[src/rtl/hazard_pkg.sv]
// Shared types for the pipeline hazard controller: FSM state encoding,
// control-bundle field order and the stall down-counter width helper.
package hazard_pkg;

  typedef enum logic {
    IDLE   = 1'b0,
    LSTALL = 1'b1
  } hz_state_e;

  typedef struct packed {
    logic pc_write;
    logic if_id_write;
    logic id_ex_write;
    logic ex_mem_write;
    logic mem_wb_write;
    logic if_id_flush;
    logic id_ex_flush;
    logic ex_mem_flush;
  } hz_ctrl_t;

  localparam hz_ctrl_t CTRL_NORMAL = '{pc_write: 1'b1, if_id_write: 1'b1, id_ex_write: 1'b1,
                                       ex_mem_write: 1'b1, mem_wb_write: 1'b1,
                                       if_id_flush: 1'b0, id_ex_flush: 1'b0, ex_mem_flush: 1'b0};

  // Width of the stall down-counter: enough to hold LOAD_STALL-1 plus headroom.
  function automatic int rem_width(input int load_stall);
    return $clog2(load_stall) + 1;
  endfunction

endpackage

[src/rtl/hazard_ctrl_unit_sat_counter.sv]
// Event counter that sticks at its all-ones value instead of wrapping.
module sat_counter
  import hazard_pkg::*;
#(
  parameter int CNT_W = 16
) (
  input  logic             clk_i,
  input  logic             rst_i,
  input  logic             inc,
  output logic [CNT_W-1:0] q
);

  logic [CNT_W-1:0] q_q, q_d;

  always_comb begin
    q_d = q_q;
    if (inc && (q_q != {CNT_W{1'b1}})) begin
      q_d = q_q + {{(CNT_W-1){1'b0}}, 1'b1};
    end
  end

  always_ff @(posedge clk_i or negedge rst_i) begin
    if (!rst_i) begin
      q_q <= '0;
    end else begin
      q_q <= q_d;
    end
  end

  assign q = q_q;

endmodule

[src/rtl/hazard_ctrl_unit.sv]
// Pipeline hazard controller: memory freeze, MEM-stage redirect flush and
// multi-cycle load-use stall, with saturating stall/flush event counters.
module hazard_ctrl_unit
  import hazard_pkg::*;
#(
  parameter int REG_AW     = 5,
  parameter int LOAD_STALL = 1,
  parameter int CNT_W      = 16
) (
  input  logic              clk_i,
  input  logic              rst_i,
  input  logic [REG_AW-1:0] id_rs_addr,
  input  logic [REG_AW-1:0] id_rt_addr,
  input  logic              id_uses_rt,
  input  logic [REG_AW-1:0] ex_rt_addr,
  input  logic              ex_memread,
  input  logic              mem_branch_taken,
  input  logic              mem_jump,
  input  logic              dmem_busy,
  output logic              pc_write,
  output logic              if_id_write,
  output logic              id_ex_write,
  output logic              ex_mem_write,
  output logic              mem_wb_write,
  output logic              if_id_flush,
  output logic              id_ex_flush,
  output logic              ex_mem_flush,
  output logic [CNT_W-1:0]  stall_cnt,
  output logic [CNT_W-1:0]  flush_cnt
);

  localparam int REM_W = rem_width(LOAD_STALL);
  localparam logic [REM_W-1:0] REM_INIT = REM_W'(LOAD_STALL - 1);
  localparam logic [REM_W-1:0] REM_ONE  = REM_W'(1);

  hz_state_e        state_q, state_d;
  logic [REM_W-1:0] rem_q, rem_d;
  hz_ctrl_t         ctrl;
  logic             load_use, redir, stall_inc, flush_inc;

  // Register 0 is hardwired, so a load targeting it never creates a hazard.
  assign load_use = ex_memread && (ex_rt_addr != '0) &&
                    ((ex_rt_addr == id_rs_addr) || (id_uses_rt && (ex_rt_addr == id_rt_addr)));
  assign redir    = mem_branch_taken || mem_jump;

  always_comb begin
    ctrl      = CTRL_NORMAL;
    state_d   = state_q;
    rem_d     = rem_q;
    stall_inc = 1'b0;
    flush_inc = 1'b0;
    if (rst_i) begin
      if (dmem_busy) begin
        ctrl = '0;
      end else if (redir) begin
        ctrl.if_id_flush  = 1'b1;
        ctrl.id_ex_flush  = 1'b1;
        ctrl.ex_mem_flush = 1'b1;
        state_d           = IDLE;
        rem_d             = '0;
        flush_inc         = 1'b1;
      end else if ((state_q == LSTALL) || load_use) begin
        ctrl.pc_write    = 1'b0;
        ctrl.if_id_write = 1'b0;
        ctrl.id_ex_flush = 1'b1;
        stall_inc        = 1'b1;
        if (state_q == IDLE) begin
          // A single-cycle stall is covered entirely by the detection cycle.
          if (LOAD_STALL > 1) begin
            state_d = LSTALL;
            rem_d   = REM_INIT;
          end
        end else begin
          rem_d = rem_q - REM_ONE;
          if (rem_q == REM_ONE) begin
            state_d = IDLE;
          end
        end
      end
    end
  end

  always_ff @(posedge clk_i or negedge rst_i) begin
    if (!rst_i) begin
      state_q <= IDLE;
      rem_q   <= '0;
    end else begin
      state_q <= state_d;
      rem_q   <= rem_d;
    end
  end

  assign pc_write     = ctrl.pc_write;
  assign if_id_write  = ctrl.if_id_write;
  assign id_ex_write  = ctrl.id_ex_write;
  assign ex_mem_write = ctrl.ex_mem_write;
  assign mem_wb_write = ctrl.mem_wb_write;
  assign if_id_flush  = ctrl.if_id_flush;
  assign id_ex_flush  = ctrl.id_ex_flush;
  assign ex_mem_flush = ctrl.ex_mem_flush;

  sat_counter #(.CNT_W(CNT_W)) u_stall_cnt (
    .clk_i (clk_i),
    .rst_i (rst_i),
    .inc   (stall_inc),
    .q     (stall_cnt)
  );

  sat_counter #(.CNT_W(CNT_W)) u_flush_cnt (
    .clk_i (clk_i),
    .rst_i (rst_i),
    .inc   (flush_inc),
    .q     (flush_cnt)
  );

endmodule

[config.mk]
export PLATFORM = asap7
export DESIGN_NAME = hazard_ctrl_unit
export DESIGN_NICKNAME = d
export VERILOG_FILES = /design/src/rtl/hazard_pkg.sv /design/src/rtl/hazard_ctrl_unit_sat_counter.sv /design/src/rtl/hazard_ctrl_unit.sv
export SDC_FILE = /design/constraint.sdc
export NUM_CORES = 1
export LEC_CHECK = 0
export BUFFER_PORTS_ARGS = -buffer_cell BUFx2_ASAP7_75t_R
export CORE_MARGIN = 1.2
export CORE_UTILIZATION = 24
export CORNER = WC
export DETAILED_ROUTE_END_ITERATION = 10
export SLEW_MARGIN = 20
export SYNTH_ARGS = -nofsm -noshare
export SYNTH_HDL_FRONTEND = slang
export SYNTH_SLANG_ARGS = --single-unit
[constraint.sdc]
# times in ps, capacitances in fF
create_clock -name clk_i -period 800 [get_ports clk_i]
set_input_delay 0 -clock clk_i [delete_from_list [all_inputs] [get_ports clk_i]]
set_output_delay 0 -clock clk_i [all_outputs]
set_load 0.5 [all_outputs]
# == Word level (Yosys, flattened, before mapping) ==
# Cells that the tools add are included.
# classes
eq_ne,4
bitwise_logic,1
n_addsub,3
mux,21
reduce_logical,13
# op_table
operator,count
"16-bit by 1-bit adder with 16-bit output, second input constant",2
"16-bit inequality test, second input constant",2
1-bit two-way mux,15
5-bit equality test,2
8-bit two-way mux,1
2-bit two-way mux,3
3-bit two-way mux,2
1-bit logical AND,5
5-bit nonzero test,1
4-bit AND reduction,1
2-bit nonzero test,2
1-bit logical OR,3
3-bit AND reduction,1
1-bit inverter,1
"1-bit subtractor, second input constant",1
# word_totals
output_inout_bits,40
in_bits,22
reg_bits,34

# == Logic depth before layout (Yosys ltp) ==
# Gate-level depths: netlist (run 1).
# depth
word_depth,10
ltp_mapped,7
mapped_depth_nobuf,6

# == By module ==
# A second synthesis (run 1) with hierarchy kept.
# unflattened
cells_unflattened,204
hier_area_um2,29.670
# by_module_without_submodules
module,seq_area_each_um2,area_each_um2,cells_each,n_inst
sat_counter,6.065,12.101,79,2
hazard_ctrl_unit,0.758,5.468,46,1

# == Worst setup path before layout (run 1) ==
# No wires, ideal clock.
# synth_path
kind,flip-flop to flip-flop
start,register u_flush_cnt.q_q[1] (netlist: u_flush_cnt.q[1])
end,register u_flush_cnt.q_q[14] (netlist: u_flush_cnt.q[14])
stages_incl_launch_ff,7
setup_slack_ps,321.2
path_buffers,0
arrival_ps,467.9
setup_ps,10.8
path_cell_list,DFFASRHQNx1 > OR4x2 > OR4x2 > OR3x1 > OR3x1 > OR3x1 > AND2x4
# synth_between
elab_chain_cells,2
word_cells_on_any_way,3
classes_between,add/sub: 1; eq/ne: 1; reduce/logical: 1
# synth_lines
item,line,rtl
"start, declared",hazard_ctrl_unit_sat_counter.sv:13,"logic [CNT_W-1:0] q_q, q_d;"
"start signal, assigned",hazard_ctrl_unit_sat_counter.sv:26,q_q <= q_d;
branches (longest 2 deep; another with 16-bit by 1-bit adder with 16-bit output),--,
# Parallel ways; which one is timed is not known.
# A chain may end at the register's enable or synchronous reset.

# == Worst setup path in the final report (run 1) ==
# layout_path
start,register u_stall_cnt.q_q[3] (netlist: u_stall_cnt.q[3])
end,register u_stall_cnt.q_q[13] (netlist: u_stall_cnt.q[13])
# layout_between
elab_chain_cells,2
word_cells_on_any_way,3
classes_between,add/sub: 1; eq/ne: 1; reduce/logical: 1
# layout_lines
item,line
"start, declared",hazard_ctrl_unit_sat_counter.sv:13
"start signal, assigned",hazard_ctrl_unit_sat_counter.sv:26
branches (longest 2 deep; another with 16-bit by 1-bit adder with 16-bit output),--
# Parallel ways; which one is timed is not known.

==> results of run 1 <==
-- Yosys cell counts, types with 5 or more instances --
cell type	number
INVx1	43
XNOR2x2	17
OAI21x1	7
NOR2x1	9
AND2x2	5
AND3x1	6
OR4x1	7
XOR2x2	9
AOI21x1	7
DFFASRHQNx1	34
OR3x1	16
BUFx2	5
XNOR2x1	5
NAND2x1	7
-- cells in the final DEF, fill, tap and decap left out, types with 3 or more instances in the layout --
cell,netlist,final
OAI21x1,7,7
NAND2x1,7,7
OR3x1,16,16
AND2x2,5,5
XNOR2x1,5,5
BUFx4,0,5
OR5x1,3,3
XNOR2x2,17,17
XOR2x2,9,9
AND3x1,6,6
AO21x1,3,3
OR4x2,4,4
AOI21x1,7,7
DFFASRHQNx1,34,34
AND4x1,4,4
INVx1,43,43
TIEHIx1,1,34
OR4x1,7,7
BUFx2,5,69
NOR2x1,9,9
-- cells by family after synthesis --
kind of cell	share of synthesized area [%]
xor+xnor	17.4
compound gates	7.24
other cells	0.151
simple gates	22.5
buf+inv	8.25
flops	44.5
-- path summary, 6_finish.rpt --
path                                         from                end  depth (start not counted)
worst max register to register   u_stall_cnt.q[3]  u_stall_cnt.q[13]                          6
worst min-delay path                    dmem_busy  u_flush_cnt.q[12]                          4
max in group asynchronous                   rst_i   u_stall_cnt.q[0]                          4
min in group asynchronous                   rst_i  u_flush_cnt.q[11]                          4
worst max-delay path             u_stall_cnt.q[3]  u_stall_cnt.q[13]                          6
worst min register to register  u_flush_cnt.q[15]  u_flush_cnt.q[15]                          1
-- routing by layer --
layer,global-route usage (%),vias up
M3,7.61,120
M4,1.99,37
M2,9.35,1124
M1,-,798
M6,0,0
M7,0,-
M5,1.73,0
-- flip-flops by register name, indices dropped and copies added, names as in the netlist --
signal / count
state_q: 1
u_flush_cnt.q: 16
rem_q: 1
u_stall_cnt.q: 16
-- through the flow --
step | hold slack (ps) | total power (W) | instance area (sq um)
detailed placement | 35.9 | 0.0000749 | 36.8
finish | 7.96 | 0.0000996 | 38.0
CTS | 5.67 | 0.000101 | 38.0
floorplan | -28.2 | 0.0000637 | 30.4
global route | 9.11 | 0.000104 | 38.0
global placement | 36.1 | 0.0000745 | 36.8
-- final cells by class --
class	instances	area [sq um]
Inverter	43	1.88
Sequential cell	34	12.9
Clock inverter	1	0.0729
Tie cell	34	1.49
Tap cell	80	2.33
Clock buffer	6	0.685
Multi-Input combinational cell	117	13.7
Fill cell	558	79.8
Timing Repair Buffer	69	5.03
-- worst reg2reg max path, stage by stage, from the launching register on --
cell	delay (ps)
DFFASRHQNx1	112
OR5x1	100
OR4x1	81
NAND3x1	39
OAI21x1	72
AND3x1	58
XNOR2x2	46
-- power breakdown --
group	internal, W	total (W)	switching (W)
Combinational	0.0000163	0.0000287	0.0000121
Sequential	0.0000396	0.0000453	0.00000565
Clock	0.0000125	0.0000256	0.0000131
Total	0.0000684	0.0000996	0.0000309
==> run summary, run 1 <==
Outcome -> finished clean
Cts repair resizes -> 0
Hold Path Class -> primary input to flop
Synth top area share -> 44.5%
Detailed-placement wirelength estimate -> 480 um
Top sig layer -> M5
Max Slew Vio Count -> 0
Crit path time final -> 537 ps
Critical Path Slowest Stage Cell -> DFFASRHQNx1
# DRC -> 0
Max frequency -> 1860 MHz
Top cells by area, synth -> DFFASRHQNx1 (44%), XNOR2x2 (9.4%), INVx1 (6.5%)
Setup ws final -> 263 ps
Critical Path AT -> 585 ps
Avg Cell Area, Syn -> 0.144 sq um
# IOs -> 62
Initial Utilization -> 24.6%
CP Buf/Inv Count -> 0
Final cycle utilization of the critical path -> 67.1%
M2 WL -> 243 um
CTS tree -> done
M3 wire len -> 259 um
Root Driver -> BUFx4
Yosys cell types -> 24
Number of max-cap violations -> 0
Drt pass-1 iters -> 2
Clk sinks -> 34
R2R setup slack -> 263 ps
Non-Filler Instances -> 384
Post-synth top flop -> DFFASRHQNx1
First-pass GRT wire length -> 980 um
Die height -> 13.4 um
RSZ-0062 raised after global routing -> false
CP startpoint kind -> flop
DRT iter0 DRCs -> 36
WS Path Type -> flop to flop
Worst setup EP type -> flop
Critical Path, Cell by Cell -> OR5x1, OR4x1, NAND3x1, OAI21x1, AND3x1, XNOR2x2
Vias post-DR -> 2079
Largest net degree at the start of global routing -> 19
CP top delay family -> simple AND/OR/NAND/NOR gates
Max incr delay on CP -> 112 ps
Floorplan row count -> 40
Die Width -> 13.4 um
Routed wire length -> 600 um
Register area share after synthesis -> 44.5%
Pwr per Cell Area -> 2620 nW/um^2
Worst-Skew Late Latency -> 79 ps
Cell count after synthesis -> 201
Worst slack, placed -> 271 ps
Grt ovf -> 0
Final #Nets -> 326
Placed cell count -> 370
M4 WL post-DR -> 60 um
Final Hold Fails -> 0
Total negative slack -> 0 ps
Layout area overhead -> 31.2%
Diode count -> 0
Fin util -> 32.3%
Async SR Flop Fraction -> 100%
# Post-CTS Setup Buffers -> 0
Yosys synthesis warning count -> 1
Post-route ant nets -> 0
Total GRT Usage -> 4.19%
Rel. slew slack -> 41.7%
Clock skew -> 6.80 ps
Placer Congestion -> 0.519
Vias in the first global route -> 2069
Maximum clock insertion buffer count -> 2
Core Area -> 118 sq um
Leakage -> 372 nW
Post-synthesis sequential element count -> 34
VDD IR max -> 1.05 mV
Num CTS Buffers -> 5
Worst Path Required -> 848 ps
Final number of setup-violating endpoints -> 0
Die ar. -> 179 sq um
Worst-margin pin slew -> 186 ps
Yosys top cell by area -> DFFASRHQNx1
Via/cell ratio -> 5.41
Share of post-route cells with drive strength above 1 -> 38.5%
Clk slew on worst S/H paths -> 34 ps
Post-Syn Area -> 29.0 sq um
# port buffers -> 61
WL/cell -> 1.56 um
Hold Buf Count CTS -> 7
Crit-path max FO -> 14
H-tree Lvls -> 2
(Power assumes the default switching activity.)
==> inputs of run 2 (changes only) <==
Clock period 800 ps to 470 ps, I/O delays scaled along.
==> run 2 against run 1 <==
  * Sequential share of layout area down 2.0 points
  * Critical endpoint is now u_stall_cnt.q[11]
  * Largest cell class unchanged
  * Final cell count up 7.6%
  * Critical path depth rose by 1
==> run summary, run 2 (synthesized netlist as in run 1, its figures left out) <==
WS Path Type -> flop to flop
Placed cell count -> 393
Layout area overhead -> 39.4%
Hold Path Class -> primary input to async pin
Vias post-DR -> 2129
Critical Path AT -> 519 ps
# DRC -> 0
H-tree Lvls -> 2
Via/cell ratio -> 5.15
CP Buf/Inv Count -> 1
Most common cell after layout, fill and taps aside -> BUFx2
WL/cell -> 1.47 um
CP top delay family -> simple AND/OR/NAND/NOR gates
Critical Path Start -> u_stall_cnt.q[0]
Worst Path Required -> 524 ps
# IOs -> 62
Die ar. -> 179 sq um
Clock skew -> 4.57 ps
Number of max-cap violations -> 0
VDD IR max -> 2.59 mV
Final Instance Area -> 40.4 sq um
Routed wire length -> 606 um
M2 WL -> 238 um
Fillcell total -> 580
Crit-path max FO -> 5
Initial Utilization -> 24.6%
M3 wire len -> 295 um
Post-route ant nets -> 0
Worst setup EP type -> flop
DRT iter0 DRCs -> 8
Clk slew on worst S/H paths -> 32 ps
Clk sinks -> 34
Worst r2r dst -> u_stall_cnt.q[11]
Critical Path Slowest Stage Cell -> DFFASRHQNx1
Worst-Skew Late Latency -> 79 ps
Leakage -> 438 nW
Outcome -> finished clean
CP startpoint kind -> flop
Drt pass-1 iters -> 2
CTS tree -> done
Final cycle utilization of the critical path -> 98.9%
End of the critical path -> u_stall_cnt.q[11]
Vias in the first global route -> 2177
Critical Path, Cell by Cell -> OR5x1, OR4x1, NAND3x1, OAI21x1, BUFx3, AND4x1, XNOR2x2
R2R Path Start -> u_stall_cnt.q[0]
Placed cell area -> 38.5 sq um
Pwr per Cell Area -> 4560 nW/um^2
Final #Nets -> 354
R2R setup slack -> 5 ps
Placer Congestion -> 0.499
Core Area -> 118 sq um
Non-Filler Instances -> 413
RSZ-0062 raised after global routing -> true
M4 WL post-DR -> 56 um
Worst-margin pin slew -> 228 ps
Root Driver -> BUFx4
Die Width -> 13.4 um
Die height -> 13.4 um
Maximum clock insertion buffer count -> 2
Share of post-route cells with drive strength above 1 -> 44.1%
Total GRT Usage -> 4.24%
Total negative slack -> 0 ps
Largest net degree at the start of global routing -> 35
Crit path time final -> 465 ps
Most frequent cells in the layout -> BUFx2 (94), INVx1 (43), DFFASRHQNx1 (34), TIEHIx1 (34), XNOR2x2 (17)
Max incr delay on CP -> 96 ps
Max frequency -> 2150 MHz
First-pass GRT wire length -> 998 um
Grt ovf -> 0
Number of cells on the critical path -> 7
Rel. slew slack -> 28.8%
Detailed-placement wirelength estimate -> 504 um
Floorplan row count -> 40
# port buffers -> 61
Reg2reg path depth -> 7
Final Hold Fails -> 0
Diode count -> 0
Num CTS Buffers -> 5
Max Slew Vio Count -> 0
Final number of setup-violating endpoints -> 0
## run 2: timing repair
item / CTS / global route
hold buffers: 4 / 0
gates resized for setup: 0 / 5
endpoints found under the hold margin: 1 / 0
setup buffers: 0 / 8
setup endpoints to repair: 0 / 3
## run 2: layout make-up
type | count | area (sq um) | share of cell area, %
clock buffers | 8 | 0.962 | 2.38
multi-input cells | 117 | 13.7 | 33.8
inverters | 43 | 1.88 | 4.65
repair buffers | 97 | 7.19 | 17.8
well taps | 80 | 2.33 | 5.77
flip-flops and latches | 34 | 12.9 | 31.9
tie cells | 34 | 1.49 | 3.68
## run 2: per-stage QoR
| step | utilization [%] | hold slack (ps) | worst slack [ps] | power, W |
|---|---|---|---|---|
| CTS | 33.7 | 7.90 | 0.183 | 0.000186 |
| detailed placement | 32.6 | 66.9 | 5.85 | 0.000134 |
| global route | 34.3 | 10.0 | -10.8 | 0.000193 |
| floorplan | - | -28.2 | -3.29 | 0.000108 |
| finish | 34.3 | 7.76 | 5.06 | 0.000184 |
| global placement | 32.6 | 66.3 | 12.5 | 0.000133 |
## run 2: layer usage
| metal | share of wire, % | vias to the layer above | track usage (%) |
|---|---|---|---|
| M1 | - | 856 | - |
| M2 | 39 | 1143 | 8.67 |
| M3 | 49 | 101 | 8.65 |
| M4 | 9.2 | 29 | 2.30 |
| M5 | 2.6 | 0 | 1.02 |
| M6 | 0 | 0 | 0 |
| M7 | 0 | - | 0 |
## run 2: report_power, final
group / total [W] / internal (W) / switching, W
combinational: 0.0000600 / 0.0000332 / 0.0000265
sequential: 0.0000729 / 0.0000675 / 0.00000532
clock: 0.0000514 / 0.0000291 / 0.0000223
total: 0.000184 / 0.000130 / 0.0000541
## run 2: worst min path at each step
stage / startpoint / cells after the start / slack (ps) / end
CTS: rst_i / 4 / 8 / state_q
global route: rst_i / 4 / 10 / rem_q
floorplan: rst_i / 0 / -28 / rem_q
detailed placement: mem_jump / 4 / 67 / state_q
finish: rst_i / 2 / 8 / state_q
global placement: mem_jump / 4 / 66 / state_q
## run 2: worst reg2reg max path: stages (launching register included)
cell         delay (ps)
DFFASRHQNx1          96
OR5x1                82
OR4x1                78
NAND3x1              39
OAI21x1              33
BUFx3                41
AND4x1               30
XNOR2x2              42
==> inputs of run 3 (changes only) <==
==> constraint.sdc (replaced) <==
# times in ps, capacitances in fF
create_clock -name clk_i -period 470 [get_ports clk_i]
set_input_delay 47 -clock clk_i [delete_from_list [all_inputs] [get_ports clk_i]]
set_output_delay 47 -clock clk_i [all_outputs]
set_load 5 [all_outputs]
==> run 3 against run 2 <==
  * Register-to-register slack better by 6 ps
  * Via count down 3.3%
  * Routed wire length decreased by 5.3%
  * Die area unchanged
  * Largest cell class unchanged
==> run summary, run 3 (synthesized netlist as in run 1, its figures left out) <==
Outcome -> finished clean
Diode count -> 0
VDD IR max -> 2.93 mV
Share of post-route cells with drive strength above 1 -> 42.3%
Layout area overhead -> 38.0%
# port buffers -> 61
Max incr delay on CP -> 94 ps
Total GRT Usage -> 4.05%
Vias in the first global route -> 2049
Post-route ant nets -> 0
Final Instance Area -> 40.0 sq um
Max frequency -> 2180 MHz
Final number of setup-violating endpoints -> 0
Crit path time final -> 459 ps
Die Width -> 13.4 um
Internal power -> 0.000132 W
Total negative slack -> 0 ps
Pwr per Cell Area -> 5060 nW/um^2
Clk slew on worst S/H paths -> 32 ps
# DRC -> 0
Drt pass-1 iters -> 3
R2R setup slack -> 11 ps
Maximum clock insertion buffer count -> 2
Switching Share -> 34.8%
CP Buf/Inv Count -> 1
WL/cell -> 1.42 um
M3 wire len -> 273 um
Final Hold Fails -> 0
Combinational share of power -> 37.4%
Num CTS Buffers -> 5
Root Driver -> BUFx4
Worst Path Required -> 520 ps
Clock power frac -> 26.3%
Register share of total power -> 36.4%
Die ar. -> 179 sq um
Most frequent cells in the layout -> BUFx2 (84), INVx1 (43), DFFASRHQNx1 (34), TIEHIx1 (34), XNOR2x2 (17)
CP startpoint kind -> flop
Clk sinks -> 34
Number of max-cap violations -> 0
RSZ-0062 raised after global routing -> true
Reg2reg path depth -> 7
Most common cell after layout, fill and taps aside -> BUFx2
Setup ws final -> 11.0 ps
Non-Filler Instances -> 404
Crit-path max FO -> 5
Final #Nets -> 345
Core Area -> 118 sq um
Final cycle utilization of the critical path -> 97.7%
Largest net degree at the start of global routing -> 35
Grt ovf -> 0
# IOs -> 62
Worst-margin pin slew -> 86.2 ps
H-tree Lvls -> 2
Worst r2r dst -> u_stall_cnt.q[11]
Floorplan row count -> 40
Critical Path, Cell by Cell -> OR5x1, OR4x1, NAND3x1, OAI21x1, BUFx3, AND4x1, XNOR2x2
DRT iter0 DRCs -> 32
R2R Path Start -> u_stall_cnt.q[4]
Worst slack, placed -> 11.8 ps
Rel. slew slack -> 73.1%
CP top delay family -> simple AND/OR/NAND/NOR gates
CTS tree -> done
M4 WL post-DR -> 62 um
Critical Path Slowest Stage Cell -> DFFASRHQNx1
WS Path Type -> flop to flop
Vias post-DR -> 2059
Top sig layer -> M5
Cts repair resizes -> 0
Worst-Skew Late Latency -> 77 ps
Routed wire length -> 574 um
Max Slew Vio Count -> 0
M2 WL -> 228 um
Critical Path AT -> 509 ps
Die height -> 13.4 um
Worst setup EP type -> flop
Placer Congestion -> 0.497
Hold Path Class -> primary input to async pin
Post-layout power -> 0.000203 W
Detailed-placement wirelength estimate -> 497 um
Switch Pwr -> 0.0000705 W
First-pass GRT wire length -> 945 um
Placed cell count -> 392
Via/cell ratio -> 5.10
Leakage -> 425 nW
Initial Utilization -> 24.6%
Clock skew -> 4.25 ps
Placed cell area -> 38.5 sq um
run 3: worst max-delay path by stage:
stage,start,end,slack (ps),depth (start not counted)
4_1_cts,u_stall_cnt.q[2],u_stall_cnt.q[11],5,7
5_1_grt,u_stall_cnt.q[4],u_stall_cnt.q[11],-5,7
2_1_floorplan,u_flush_cnt.q[1],u_flush_cnt.q[14],-2,6
6_report,u_stall_cnt.q[4],u_stall_cnt.q[11],11,7
3_3_place_gp,u_stall_cnt.q[4],u_stall_cnt.q[11],18,7
3_5_place_dp,u_stall_cnt.q[2],u_stall_cnt.q[11],12,7
run 3: cell type report:
| cell class | count | area (sq um) |
|---|---|---|
| timing repair buffer | 88 | 6.71 |
| fill | 579 | 77.8 |
| tap | 80 | 2.33 |
| sequential | 34 | 12.9 |
| tie | 34 | 1.49 |
| clock buffer | 8 | 1.04 |
| inverter | 43 | 1.88 |
| multi-input combinational | 117 | 13.7 |
run 3: power by group through the flow:
stage | Sequential, W | Combinational, W | Clock (W)
2_1_floorplan | 0.0000771 | 0.0000493 | 0
4_1_cts | 0.0000738 | 0.0000761 | 0.0000545
6_report | 0.0000737 | 0.0000757 | 0.0000532
3_3_place_gp | 0.0000751 | 0.0000754 | 0
5_1_grt | 0.0000744 | 0.0000800 | 0.0000565
3_5_place_dp | 0.0000753 | 0.0000759 | 0
run 3: per-stage QoR:
| step | hold WS [ps] | util, % |
|---|---|---|
| 4_1_cts | 23.9 | 33.5 |
| 3_5_place_dp | 89.1 | 32.6 |
| 6_report | 9.96 | 33.9 |
| 2_1_floorplan | 18.8 | - |
| 5_1_grt | 11.3 | 33.9 |
| 3_3_place_gp | 88.0 | 32.6 |
run 3: per-layer routing:
metal / vias to the layer above / GRT usage, %
M7: - / 0
M6: 0 / 0
M4: 25 / 2.56
M3: 103 / 8.32
M1: 839 / -
M2: 1092 / 8.19
M5: 0 / 0.637
run 3: timing repair:
item                                    4_1_cts  5_1_grt
setup buffers                                 0        2
hold buffers                                  0        0
endpoints found under the setup margin        0        3
